$ cat config.mk
export PLATFORM = ihp-sg13g2
export DESIGN_NAME = mmio_fifo_port_flat
export DESIGN_NICKNAME = d
export VERILOG_FILES = /design/src/rtl/arch_defs_pkg.sv /design/src/rtl/mmio_fifo_port_if.sv /design/src/rtl/sync_byte_fifo.sv /design/src/rtl/mmio_fifo_port.sv /design/src/flat_wrapper.sv
export SDC_FILE = /design/constraint.sdc
export NUM_CORES = 1
export LEC_CHECK = 0
export BUFFER_PORTS_ARGS = -buffer_cell sg13g2_buf_2
export CAP_MARGIN = 25
export CORE_ASPECT_RATIO = 2
export CORE_UTILIZATION = 45
export DETAILED_ROUTE_END_ITERATION = 6
export PLACE_DENSITY = 0.65
export SETUP_SLACK_MARGIN = 0.3
export SYNTH_ARGS = -nofsm -noshare
export SYNTH_HDL_FRONTEND = slang
export SYNTH_SLANG_ARGS = --single-unit
$ cat constraint.sdc
create_clock -name clk -period 1.1 [get_ports clk]
set_clock_uncertainty 0.05 [all_clocks]
set_input_delay 0.055 -clock clk [delete_from_list [all_inputs] [get_ports clk]]
set_output_delay 0.055 -clock clk [all_outputs]
set_load 0.02 [all_outputs]
$ cat src/rtl/arch_defs_pkg.sv
// Shared bus architecture constants and the MMIO FIFO port register layout.
package arch_defs_pkg;

    localparam int DATA_WIDTH = 8;

    localparam logic [15:0] MMIO_FIFO_BASE = 16'hE000;

    localparam logic [1:0] REG_DATA   = 2'd0;
    localparam logic [1:0] REG_STATUS = 2'd1;
    localparam logic [1:0] REG_CTRL   = 2'd2;

    localparam int ST_TX_EMPTY = 0;
    localparam int ST_TX_FULL  = 1;
    localparam int ST_RX_EMPTY = 2;
    localparam int ST_TX_OVF   = 3;
    localparam int ST_RX_OVF   = 4;

    localparam int CTRL_CLR_OVF = 0;
    localparam int CTRL_FLUSH   = 1;

    typedef struct packed {
        logic [2:0] rsvd;
        logic       rx_ovf;
        logic       tx_ovf;
        logic       rx_empty;
        logic       tx_full;
        logic       tx_empty;
    } status_t;

endpackage

$ cat src/rtl/mmio_fifo_port_if.sv
// CPU memory bus plus TX/RX byte streams seen by the MMIO FIFO port.
interface mmio_fifo_port_if;
    import arch_defs_pkg::*;

    logic [15:0]           mem_address;
    logic                  mem_read;
    logic                  mem_write;
    logic [DATA_WIDTH-1:0] mem_data_in;
    logic [DATA_WIDTH-1:0] mem_data_out;
    logic                  mem_hit;
    logic [DATA_WIDTH-1:0] tx_data;
    logic                  tx_valid;
    logic                  tx_ready;
    logic [DATA_WIDTH-1:0] rx_data;
    logic                  rx_valid;
    logic                  rx_ready;

    modport slave (
        input  mem_address, mem_read, mem_write, mem_data_in,
        output mem_data_out, mem_hit,
        output tx_data, tx_valid,
        input  tx_ready,
        input  rx_data, rx_valid,
        output rx_ready
    );

    modport master (
        output mem_address, mem_read, mem_write, mem_data_in,
        input  mem_data_out, mem_hit,
        input  tx_data, tx_valid,
        output tx_ready,
        output rx_data, rx_valid,
        input  rx_ready
    );

endinterface

$ cat src/rtl/sync_byte_fifo.sv
// Single-clock FIFO; a pop in the same edge frees room for a push, flush beats traffic.
module sync_byte_fifo #(
    parameter int DEPTH      = 8,
    parameter int DATA_WIDTH = 8
) (
    input  logic                  clk,
    input  logic                  reset,
    input  logic                  push,
    input  logic [DATA_WIDTH-1:0] push_data,
    input  logic                  pop,
    input  logic                  flush,
    output logic                  full,
    output logic                  empty,
    output logic [DATA_WIDTH-1:0] head
);
    localparam int            AW       = $clog2(DEPTH);
    localparam logic [AW:0]   FULL_CNT = (AW+1)'(DEPTH);

    logic [DATA_WIDTH-1:0] mem [DEPTH];
    logic [AW-1:0]         wr_ptr;
    logic [AW-1:0]         rd_ptr;
    logic [AW:0]           count;
    logic                  do_push;
    logic                  do_pop;

    assign empty   = (count == '0);
    assign full    = (count == FULL_CNT);
    assign do_pop  = pop & ~empty;
    assign do_push = push & (~full | do_pop);
    assign head    = empty ? '0 : mem[rd_ptr];

    always_ff @(posedge clk or posedge reset) begin
        if (reset) begin
            wr_ptr <= '0;
            rd_ptr <= '0;
            count  <= '0;
        end else if (flush) begin
            wr_ptr <= '0;
            rd_ptr <= '0;
            count  <= '0;
        end else begin
            if (do_push) wr_ptr <= wr_ptr + 1'b1;
            if (do_pop)  rd_ptr <= rd_ptr + 1'b1;
            case ({do_push, do_pop})
                2'b10:   count <= count + 1'b1;
                2'b01:   count <= count - 1'b1;
                default: count <= count;
            endcase
        end
    end

    always_ff @(posedge clk) begin
        if (do_push && !flush) mem[wr_ptr] <= push_data;
    end

endmodule

$ cat src/rtl/mmio_fifo_port.sv
// Memory-mapped responder exposing a TX and an RX byte FIFO in a 4-byte window.
// Read data is registered (1 cycle); stream sides use valid/ready, rx_ready = RX not full.
module mmio_fifo_port #(
    parameter logic [15:0] BASE_ADDR  = arch_defs_pkg::MMIO_FIFO_BASE,
    parameter int          DEPTH      = 8,
    parameter int          DATA_WIDTH = arch_defs_pkg::DATA_WIDTH
) (
    input  logic             clk,
    input  logic             reset,
    mmio_fifo_port_if.slave  bus
);
    import arch_defs_pkg::*;

    logic                  hit;
    logic [1:0]            offset;
    logic                  rd;
    logic                  wr;
    logic                  wr_data;
    logic                  wr_ctrl;
    logic                  rd_data;
    logic                  flush;
    logic                  clr_ovf;

    logic                  tx_full;
    logic                  tx_empty;
    logic [DATA_WIDTH-1:0] tx_head;
    logic                  rx_full;
    logic                  rx_empty;
    logic [DATA_WIDTH-1:0] rx_head;

    logic                  tx_ovf;
    logic                  rx_ovf;
    status_t               status;
    logic [DATA_WIDTH-1:0] rd_val;

    assign hit    = (bus.mem_address[15:2] == BASE_ADDR[15:2]);
    assign offset = bus.mem_address[1:0];

    // A write wins if both strobes are ever seen together.
    assign wr      = bus.mem_write & hit;
    assign rd      = bus.mem_read & ~bus.mem_write & hit;
    assign wr_data = wr & (offset == REG_DATA);
    assign wr_ctrl = wr & (offset == REG_CTRL);
    assign rd_data = rd & (offset == REG_DATA);
    assign flush   = wr_ctrl & bus.mem_data_in[CTRL_FLUSH];
    assign clr_ovf = wr_ctrl & bus.mem_data_in[CTRL_CLR_OVF];

    sync_byte_fifo #(.DEPTH(DEPTH), .DATA_WIDTH(DATA_WIDTH)) u_tx_fifo (
        .clk       (clk),
        .reset     (reset),
        .push      (wr_data),
        .push_data (bus.mem_data_in),
        .pop       (bus.tx_ready),
        .flush     (flush),
        .full      (tx_full),
        .empty     (tx_empty),
        .head      (tx_head)
    );

    sync_byte_fifo #(.DEPTH(DEPTH), .DATA_WIDTH(DATA_WIDTH)) u_rx_fifo (
        .clk       (clk),
        .reset     (reset),
        .push      (bus.rx_valid & bus.rx_ready),
        .push_data (bus.rx_data),
        .pop       (rd_data),
        .flush     (flush),
        .full      (rx_full),
        .empty     (rx_empty),
        .head      (rx_head)
    );

    assign bus.tx_data  = tx_head;
    assign bus.tx_valid = ~tx_empty;
    assign bus.rx_ready = ~rx_full;

    // A full TX only drops the byte when no pop makes room in the same edge.
    always_ff @(posedge clk or posedge reset) begin
        if (reset) begin
            tx_ovf <= 1'b0;
            rx_ovf <= 1'b0;
        end else begin
            tx_ovf <= (tx_ovf & ~clr_ovf) | (wr_data & tx_full & ~bus.tx_ready);
            rx_ovf <= (rx_ovf & ~clr_ovf) | (bus.rx_valid & rx_full);
        end
    end

    always_comb begin
        status          = '0;
        status.rx_ovf   = rx_ovf;
        status.tx_ovf   = tx_ovf;
        status.rx_empty = rx_empty;
        status.tx_full  = tx_full;
        status.tx_empty = tx_empty;
    end

    always_comb begin
        rd_val = '0;
        case (offset)
            REG_DATA:   rd_val = rx_head;
            REG_STATUS: rd_val = status;
            default:    rd_val = '0;
        endcase
    end

    always_ff @(posedge clk or posedge reset) begin
        if (reset) begin
            bus.mem_hit      <= 1'b0;
            bus.mem_data_out <= '0;
        end else if (rd) begin
            bus.mem_hit      <= 1'b1;
            bus.mem_data_out <= rd_val;
        end else begin
            bus.mem_hit      <= 1'b0;
        end
    end

endmodule
$ cat src/flat_wrapper.sv
// flat-port wrapper written by rule: the top's interface ports become plain ports
module mmio_fifo_port_flat import arch_defs_pkg::*;
#(
    parameter logic [15:0] BASE_ADDR  = arch_defs_pkg::MMIO_FIFO_BASE,
    parameter int          DEPTH      = 8,
    parameter int          DATA_WIDTH = arch_defs_pkg::DATA_WIDTH
)
  (clk, reset, bus_mem_address, bus_mem_read, bus_mem_write, bus_mem_data_in, bus_mem_data_out, bus_mem_hit, bus_tx_data, bus_tx_valid, bus_tx_ready, bus_rx_data, bus_rx_valid, bus_rx_ready);
  mmio_fifo_port_if bus_i ();
  input  logic clk;
  input  logic reset;
  input wire logic [$bits(bus_i.mem_address)-1:0] bus_mem_address;
  input wire logic [$bits(bus_i.mem_read)-1:0] bus_mem_read;
  input wire logic [$bits(bus_i.mem_write)-1:0] bus_mem_write;
  input wire logic [$bits(bus_i.mem_data_in)-1:0] bus_mem_data_in;
  output wire logic [$bits(bus_i.mem_data_out)-1:0] bus_mem_data_out;
  output wire logic [$bits(bus_i.mem_hit)-1:0] bus_mem_hit;
  output wire logic [$bits(bus_i.tx_data)-1:0] bus_tx_data;
  output wire logic [$bits(bus_i.tx_valid)-1:0] bus_tx_valid;
  input wire logic [$bits(bus_i.tx_ready)-1:0] bus_tx_ready;
  input wire logic [$bits(bus_i.rx_data)-1:0] bus_rx_data;
  input wire logic [$bits(bus_i.rx_valid)-1:0] bus_rx_valid;
  output wire logic [$bits(bus_i.rx_ready)-1:0] bus_rx_ready;
  assign bus_i.mem_address = bus_mem_address;
  assign bus_i.mem_read = bus_mem_read;
  assign bus_i.mem_write = bus_mem_write;
  assign bus_i.mem_data_in = bus_mem_data_in;
  assign bus_mem_data_out = bus_i.mem_data_out;
  assign bus_mem_hit = bus_i.mem_hit;
  assign bus_tx_data = bus_i.tx_data;
  assign bus_tx_valid = bus_i.tx_valid;
  assign bus_i.tx_ready = bus_tx_ready;
  assign bus_i.rx_data = bus_rx_data;
  assign bus_i.rx_valid = bus_rx_valid;
  assign bus_rx_ready = bus_i.rx_ready;
  mmio_fifo_port #(.BASE_ADDR(BASE_ADDR), .DEPTH(DEPTH), .DATA_WIDTH(DATA_WIDTH)) u_core (.clk(clk), .reset(reset), .bus(bus_i));
endmodule
==> results of run 1 <==
## sequential cells by signal, indices dropped and copies added (netlist names), 3 cells and up
register	cells
u_core.u_tx_fifo.mem	64
u_core.u_tx_fifo.count	4
u_core.u_rx_fifo.mem	64
u_core.u_rx_fifo.count	4
u_core.u_tx_fifo.wr_ptr	3
u_core.u_rx_fifo.rd_ptr	3
u_core.u_rx_fifo.wr_ptr	3
u_core.u_tx_fifo.rd_ptr	3
u_core.bus.mem_data_out	8
## critical path: stages (launching register included)
cell and delay [ns]:
dfrbpq_2 0.24, buf_16 0.11, mux4_1 0.25, nand2_1 0.07, a21oi_2 0.07, buf_2 0.11
## stage by stage
step	power, W	setup TNS (ns)	worst slack (ns)	area [µm²]
5_1_grt	0.0217	-14.86	-0.296	19400
6_report	0.0209	-5.81	-0.212	19400
3_3_place_gp	0.0140	-36.23	-0.279	16500
2_1_floorplan	0.0134	-7.04	-0.131	15800
3_5_place_dp	0.0141	-40.80	-0.333	16500
4_1_cts	0.0209	-5.62	-0.231	19100
## layer usage
metal | track usage | share of wire
Metal2 | 0.250 | 0.63
Metal3 | 0.0995 | 0.34
Metal4 | 0.00529 | 0.032
Metal5 | 0 | 0.00082
## worst min path at each step
stage                                          start                          to  cells after the start
after floorplan                         bus_rx_valid               u_core.rx_ovf                      2
after global placement    u_core.bus.mem_data_out[6]  u_core.bus.mem_data_out[6]                      2
after detailed placement  u_core.bus.mem_data_out[5]  u_core.bus.mem_data_out[5]                      2
after CTS                         bus_mem_data_in[1]   u_core.u_tx_fifo.count[3]                      4
after global routing              bus_mem_address[0]  u_core.bus.mem_data_out[2]                      5
final                             bus_mem_data_in[1]   u_core.u_tx_fifo.count[3]                      4
## cell type report
cell class                 instances  share of cell area
tie                              128              0.0480
sequential                       159               0.404
clock inverter                     1            0.000281
inverter                           9             0.00272
clock buffer                      49              0.0776
multi-input combinational        368               0.311
timing repair buffer             219               0.156
## power by group through the flow
| stage | Combinational, W | Clock (W) | Sequential (W) |
|---|---|---|---|
| 3_3_place_gp | 0.00362 | 0 | 0.0103 |
| 5_1_grt | 0.00456 | 0.00662 | 0.0105 |
| 6_report | 0.00428 | 0.00626 | 0.0104 |
| 2_1_floorplan | 0.00323 | 0 | 0.0101 |
| 3_5_place_dp | 0.00374 | 0 | 0.0104 |
| 4_1_cts | 0.00415 | 0.00632 | 0.0104 |
## cell families after synthesis
group / count (synthesis)
buf+inv: 74
simple gates: 140
compound gates: 45
xor+xnor: 13
other cells: 1
mux: 170
flops: 159
## repair_timing
| action | 4_1_cts | 5_1_grt |
|---|---|---|
| endpoints found under the setup margin | 174 | 176 |
| pin swaps | 32 | 25 |
| setup buffers | 22 | 14 |
| endpoints found under the hold margin | 118 | 0 |
| hold buffers | 18 | 0 |
| cloned | 0 | 0 |
| resized for setup | 84 | 27 |
## Yosys cell counts (2+ instances only)
cell | count | area (µm²)
buf_2 | 11 | 99.8
or3_1 | 2 | 25.4
a21oi_1 | 25 | 227
o21ai_1 | 12 | 109
nand2b_1 | 16 | 145
and2_1 | 8 | 72.6
a22oi_1 | 5 | 54.2
mux2_1 | 138 | 2500
nand4_1 | 14 | 152
nor2b_1 | 3 | 27.2
buf_1 | 33 | 240
nor2_1 | 27 | 196
nor4_1 | 5 | 54.4
buf_8 | 6 | 142
a21o_1 | 2 | 25.4
or4_1 | 3 | 43.5
buf_4 | 14 | 203
and3_1 | 4 | 50.8
dfrbpq_1 | 159 | 7790
xnor2_1 | 7 | 102
inv_1 | 8 | 43.5
nor3_2 | 8 | 131
nor4_2 | 6 | 131
nand2b_2 | 2 | 29.0
nand3_1 | 14 | 127
xor2_1 | 6 | 87.1
mux4_1 | 32 | 1220
nor3_1 | 6 | 54.4
nand2_1 | 15 | 109
or2_1 | 2 | 18.1
==> results.sh, run 1 <==
export IMPL_hold_class="in -> reg"
export IMPL_worstRegToRegCells=8
export IMPL_p_sw_w=0.00410
export IMPL_dieArea_um2=46400
export IMPL_syn_cell_area_um2=14400
export IMPL_rr_startpoint="u_core.u_rx_fifo.count[1]"
export IMPL_cp_required_ns=1.00
export IMPL_endpoint="bus_tx_data[5]"
export IMPL_setup_violations=118
export IMPL_gp_congestion=0.525
export IMPL_slew_viol_final=0
export IMPL_multi_input_area_um2=6030
export IMPL_start_util=0.457
export IMPL_end_kind="output pin"
export IMPL_antenna_found_initial=0
export IMPL_num_vias=5564
export IMPL_die_h_um=288
export IMPL_drive_gt1_frac=0.294
export IMPL_cts_tree="done"
export IMPL_taps=0
export IMPL_grt_pass1_vias=5868
export IMPL_coreArea_um2=31400
export IMPL_synth_seq_cells=159
export IMPL_grt_max_degree=17
export IMPL_viasPerCell=5.96
export IMPL_clockPowerShare=0.299
export IMPL_finalCritPeriodShare=1.19
export IMPL_rsz0062_at_grt="yes"
export IMPL_fillers=1466
export IMPL_first_iter_violations=254
export IMPL_final_common_cell="dfrbpq_1"
export IMPL_ant_nets=0
export IMPL_nets=972
export IMPL_firstDrtPassIters=4
export IMPL_fin_ws_ns=-0.212
export IMPL_synth_compound_area_frac=0.0300
export IMPL_power_density_nw_per_um2=1080
export IMPL_die_w_um=161
export IMPL_period_needed_ns=1.31
export IMPL_ctsLongestPathBuffers=3
export IMPL_path_clk_slew_ns=0.03
export IMPL_status="finished, violations left"
export IMPL_diodes=0
export IMPL_avgSynthCellArea_um2=23.8
export IMPL_clk_latency_ns=0.37
export IMPL_synthFlopType="dfrbpq_1"
export IMPL_hpwlAfterDp_um=21300
export IMPL_path_class="reg -> out"
export IMPL_ir_worst_vdd_mv=23.1
export IMPL_power_share_combinational=0.204
export IMPL_wl_per_cell_um=30.2
export IMPL_timing_critical_path_from="u_core.u_tx_fifo.rd_ptr[0]"
export IMPL_yosysWarnings=1
export IMPL_route_layer_metal2_wl_um=17700
export IMPL_relSlewSlack=0.903
export IMPL_worst_slew_pin_slew_ns=0.243
export IMPL_placementRows=66
export IMPL_grt_pass1_wl_um=43100
export IMPL_maxCapViolations=0
export IMPL_synthSimpleGateAreaFrac=0.0998
export IMPL_cp_max_fo=8
export IMPL_gr_usage_all_layers=0.0840
export IMPL_leakage_nw=927
export IMPL_pin_count=57
export IMPL_reg2reg_to="u_core.u_rx_fifo.rd_ptr[2]"
export IMPL_startpoint_type="flop"
export IMPL_metal4_length_um=913
export IMPL_regArea_um2=7820
export IMPL_sw_frac_of_total=0.196
export IMPL_cts_buffers=49
export IMPL_violations="fanout limit, setup timing"
export IMPL_cts_max_level=5
export IMPL_cts_sinks=159
export IMPL_synth_seq_area_share=0.543
export IMPL_drc=0
export IMPL_grt_overflow_total=0
export IMPL_fanout_violations=1
export IMPL_root_buffer="buf_8"
export IMPL_reg2reg_slack_ns=-0.10
export IMPL_seq_power_share=0.496
export IMPL_syn_inst=602
export IMPL_place_inst=829
export IMPL_fmax_ghz=0.762
export IMPL_synth_xor_area_share=0.0131
export IMPL_arrival_ns=1.21
export IMPL_p_int_w=0.0168
export IMPL_synth_comb_area_leader="multiplexers"
export IMPL_syn_to_final_growth_pct=35.0
export IMPL_finalHoldViolCount=0
export IMPL_io_buffers=56
export IMPL_postLayoutCoreUtil=0.617
export IMPL_muxShareOfSynthArea=0.259
export IMPL_final_cell_mix="dfrbpq_1, mux2_1, tiehi"
export IMPL_metal3_wirelength_um=9550
export IMPL_totalWireLength_um=28200
export IMPL_worst_hold_slack_ns=0.0250
export IMPL_ys_types=39
export IMPL_fin_cells=933
No activity file was read; power rests on OpenSTA's default activity.
==> inputs of run 2 (changes only) <==
Settings changed: CELL_PAD_IN_SITES_DETAIL_PLACEMENT from default to 0, CELL_PAD_IN_SITES_GLOBAL_PLACEMENT from default to 2, CORE_UTILIZATION 45 to 40, PLACE_DENSITY 0.65 to 0.75.
==> run 2 against run 1 <==
Compared with the run above: the flow finishes with violations (hold timing, fanout limit, setup timing); via count rose by 0.74%; sequential cell count is the same; sequential share of layout area shrank 0.91 points; clock power hardly changed; worst hold slack lost 0.034 ns; critical endpoint is now u_core.u_tx_fifo.count[3]; largest cell class unchanged; highest routed layer is now Metal4.
==> results.sh, run 2 (synthesized netlist as in run 1, its figures left out) <==
export IMPL_status="finished, violations left"
export IMPL_violations="hold timing, fanout limit, setup timing"
export IMPL_path_class="reg -> reg"
export IMPL_path_clk_slew_ns=0.03
export IMPL_gp_congestion=0.468
export IMPL_ant_nets=0
export IMPL_wl_per_cell_um=30.0
export IMPL_grt_pass1_vias=5989
export IMPL_period_needed_ns=1.33
export IMPL_start_util=0.406
export IMPL_worstHoldStart="bus_mem_read"
export IMPL_leakage_nw=1140
export IMPL_grt_pass1_wl_um=44600
export IMPL_rr_startpoint="u_core.u_tx_fifo.count[0]"
export IMPL_worstRegToRegCells=11
export IMPL_first_iter_violations=278
export IMPL_rsz0062_at_grt="yes"
export IMPL_cts_max_level=5
export IMPL_worst_slew_pin_slew_ns=0.261
export IMPL_final_cell_mix="dfrbpq_1, mux2_1, tiehi"
export IMPL_arrival_ns=1.52
export IMPL_dieArea_um2=51200
export IMPL_drive_gt1_frac=0.292
export IMPL_p_int_w=0.0171
export IMPL_pin_count=57
export IMPL_reg_top3="u_core.u_rx_fifo.mem x64, u_core.u_tx_fifo.mem x64, u_core.bus.mem_data_out x8"
export IMPL_cp_max_fo=6
export IMPL_startpoint_type="flop"
export IMPL_clockPowerShare=0.294
export IMPL_coreArea_um2=35300
export IMPL_syn_to_final_growth_pct=38.2
export IMPL_power_density_nw_per_um2=1070
export IMPL_diodes=0
export IMPL_cts_tree="done"
export IMPL_timing_critical_path_from="u_core.u_tx_fifo.count[0]"
export IMPL_ctsLongestPathBuffers=3
export IMPL_root_buffer="buf_8"
export IMPL_cts_buffers=49
export IMPL_sw_frac_of_total=0.195
export IMPL_fmax_ghz=0.752
export IMPL_fanout_violations=1
export IMPL_end_kind="flop"
export IMPL_ir_worst_vdd_mv=27.8
export IMPL_postLayoutCoreUtil=0.562
export IMPL_hold_class="in -> reg"
export IMPL_fin_ws_ns=-0.231
export IMPL_worst_hold_slack_ns=-0.00866
export IMPL_num_vias=5605
export IMPL_grt_overflow_total=0
export IMPL_die_w_um=169
export IMPL_firstDrtPassIters=4
export IMPL_slew_viol_final=0
export IMPL_taps=0
export IMPL_final_common_cell="dfrbpq_1"
export IMPL_finalHoldViolCount=1
export IMPL_grt_max_degree=17
export IMPL_gr_usage_all_layers=0.0789
export IMPL_seq_power_share=0.487
export IMPL_whs_path_depth=4
export IMPL_viasPerCell=5.77
export IMPL_setup_violations=114
export IMPL_power_share_combinational=0.218
export IMPL_relSlewSlack=0.896
export IMPL_maxCapViolations=0
export IMPL_hpwlAfterDp_um=22300
export IMPL_p_sw_w=0.00415
export IMPL_clk_latency_ns=0.37
export IMPL_cp_required_ns=1.29
export IMPL_totalWireLength_um=29100
export IMPL_placementRows=70
export IMPL_cts_sinks=159
export IMPL_finalCritPeriodShare=1.21
export IMPL_antenna_found_initial=0
export IMPL_die_h_um=303
export IMPL_power_total_w=0.0213
export IMPL_drc=0
export IMPL_nets=1011
export IMPL_io_buffers=56
==> run 2: critical path, stage by stage, from the launching register on <==
cell	delay [ns]
dfrbpq_2	0.19
buf_8	0.07
buf_1	0.08
buf_8	0.07
buf_8	0.06
buf_8	0.06
buf_8	0.06
buf_8	0.07
and4_1	0.15
nand4_1	0.12
xor2_1	0.13
a221oi_1	0.08
==> run 2: per-layer routing <==
metal	vias up	wire [µm]	global-route usage
Metal2	2568	18100	0.228
Metal4	0	939	0.00538
Metal3	91	10000	0.0963
Metal1	2946	-	-
Metal5	-	0	0
==> run 2: cell type report <==
| cell class | instances | area (µm²) |
|---|---|---|
| clock buffer | 49 | 1500 |
| clock inverter | 1 | 5.44 |
| fill | 1841 | 15500 |
| inverter | 9 | 54.4 |
| multi-input combinational | 368 | 6030 |
| sequential | 159 | 7820 |
| tie | 128 | 929 |
| timing repair buffer | 258 | 3480 |
==> run 2: timing repair <==
item                                    in CTS  in global routing
endpoints found under the setup margin     175                175
hold buffers                                19                  1
setup buffers                               38                 18
pin swaps                                   55                 20
gates resized for setup                     99                 18
endpoints found under the hold margin      120                  2
==> run 2: final timing paths <==
kind / endpoint / slack [ns]
max reg2reg: u_core.u_tx_fifo.count[3] / -0.23
min in group asynchronous: u_core.u_tx_fifo.count[1] / 0.31
min reg2reg: u_core.u_tx_fifo.mem[0][3] / 0.26
min: u_core.bus.mem_hit / -0.009
max: u_core.u_tx_fifo.count[3] / -0.23
max in group asynchronous: u_core.tx_ovf / 0.38
==> run 2: stage by stage <==
step	instances	setup TNS (ns)	setup slack, ns	area (µm²)
final	972	-12.22	-0.231	19800
after global routing	972	-23.74	-0.364	19800
after CTS	953	-12.10	-0.283	19600
after detailed placement	846	-37.56	-0.425	16700
after global placement	846	-37.66	-0.424	16700
after floorplan	729	-7.04	-0.131	15800
==> run 2: power groups by stage <==
stage	clock network, W	logic, W	registers (W)
final	0.00627	0.00465	0.0104
after global routing	0.00664	0.00497	0.0105
after CTS	0.00634	0.00454	0.0104
after detailed placement	0	0.00392	0.0104
after global placement	0	0.00384	0.0103
after floorplan	0	0.00323	0.0101
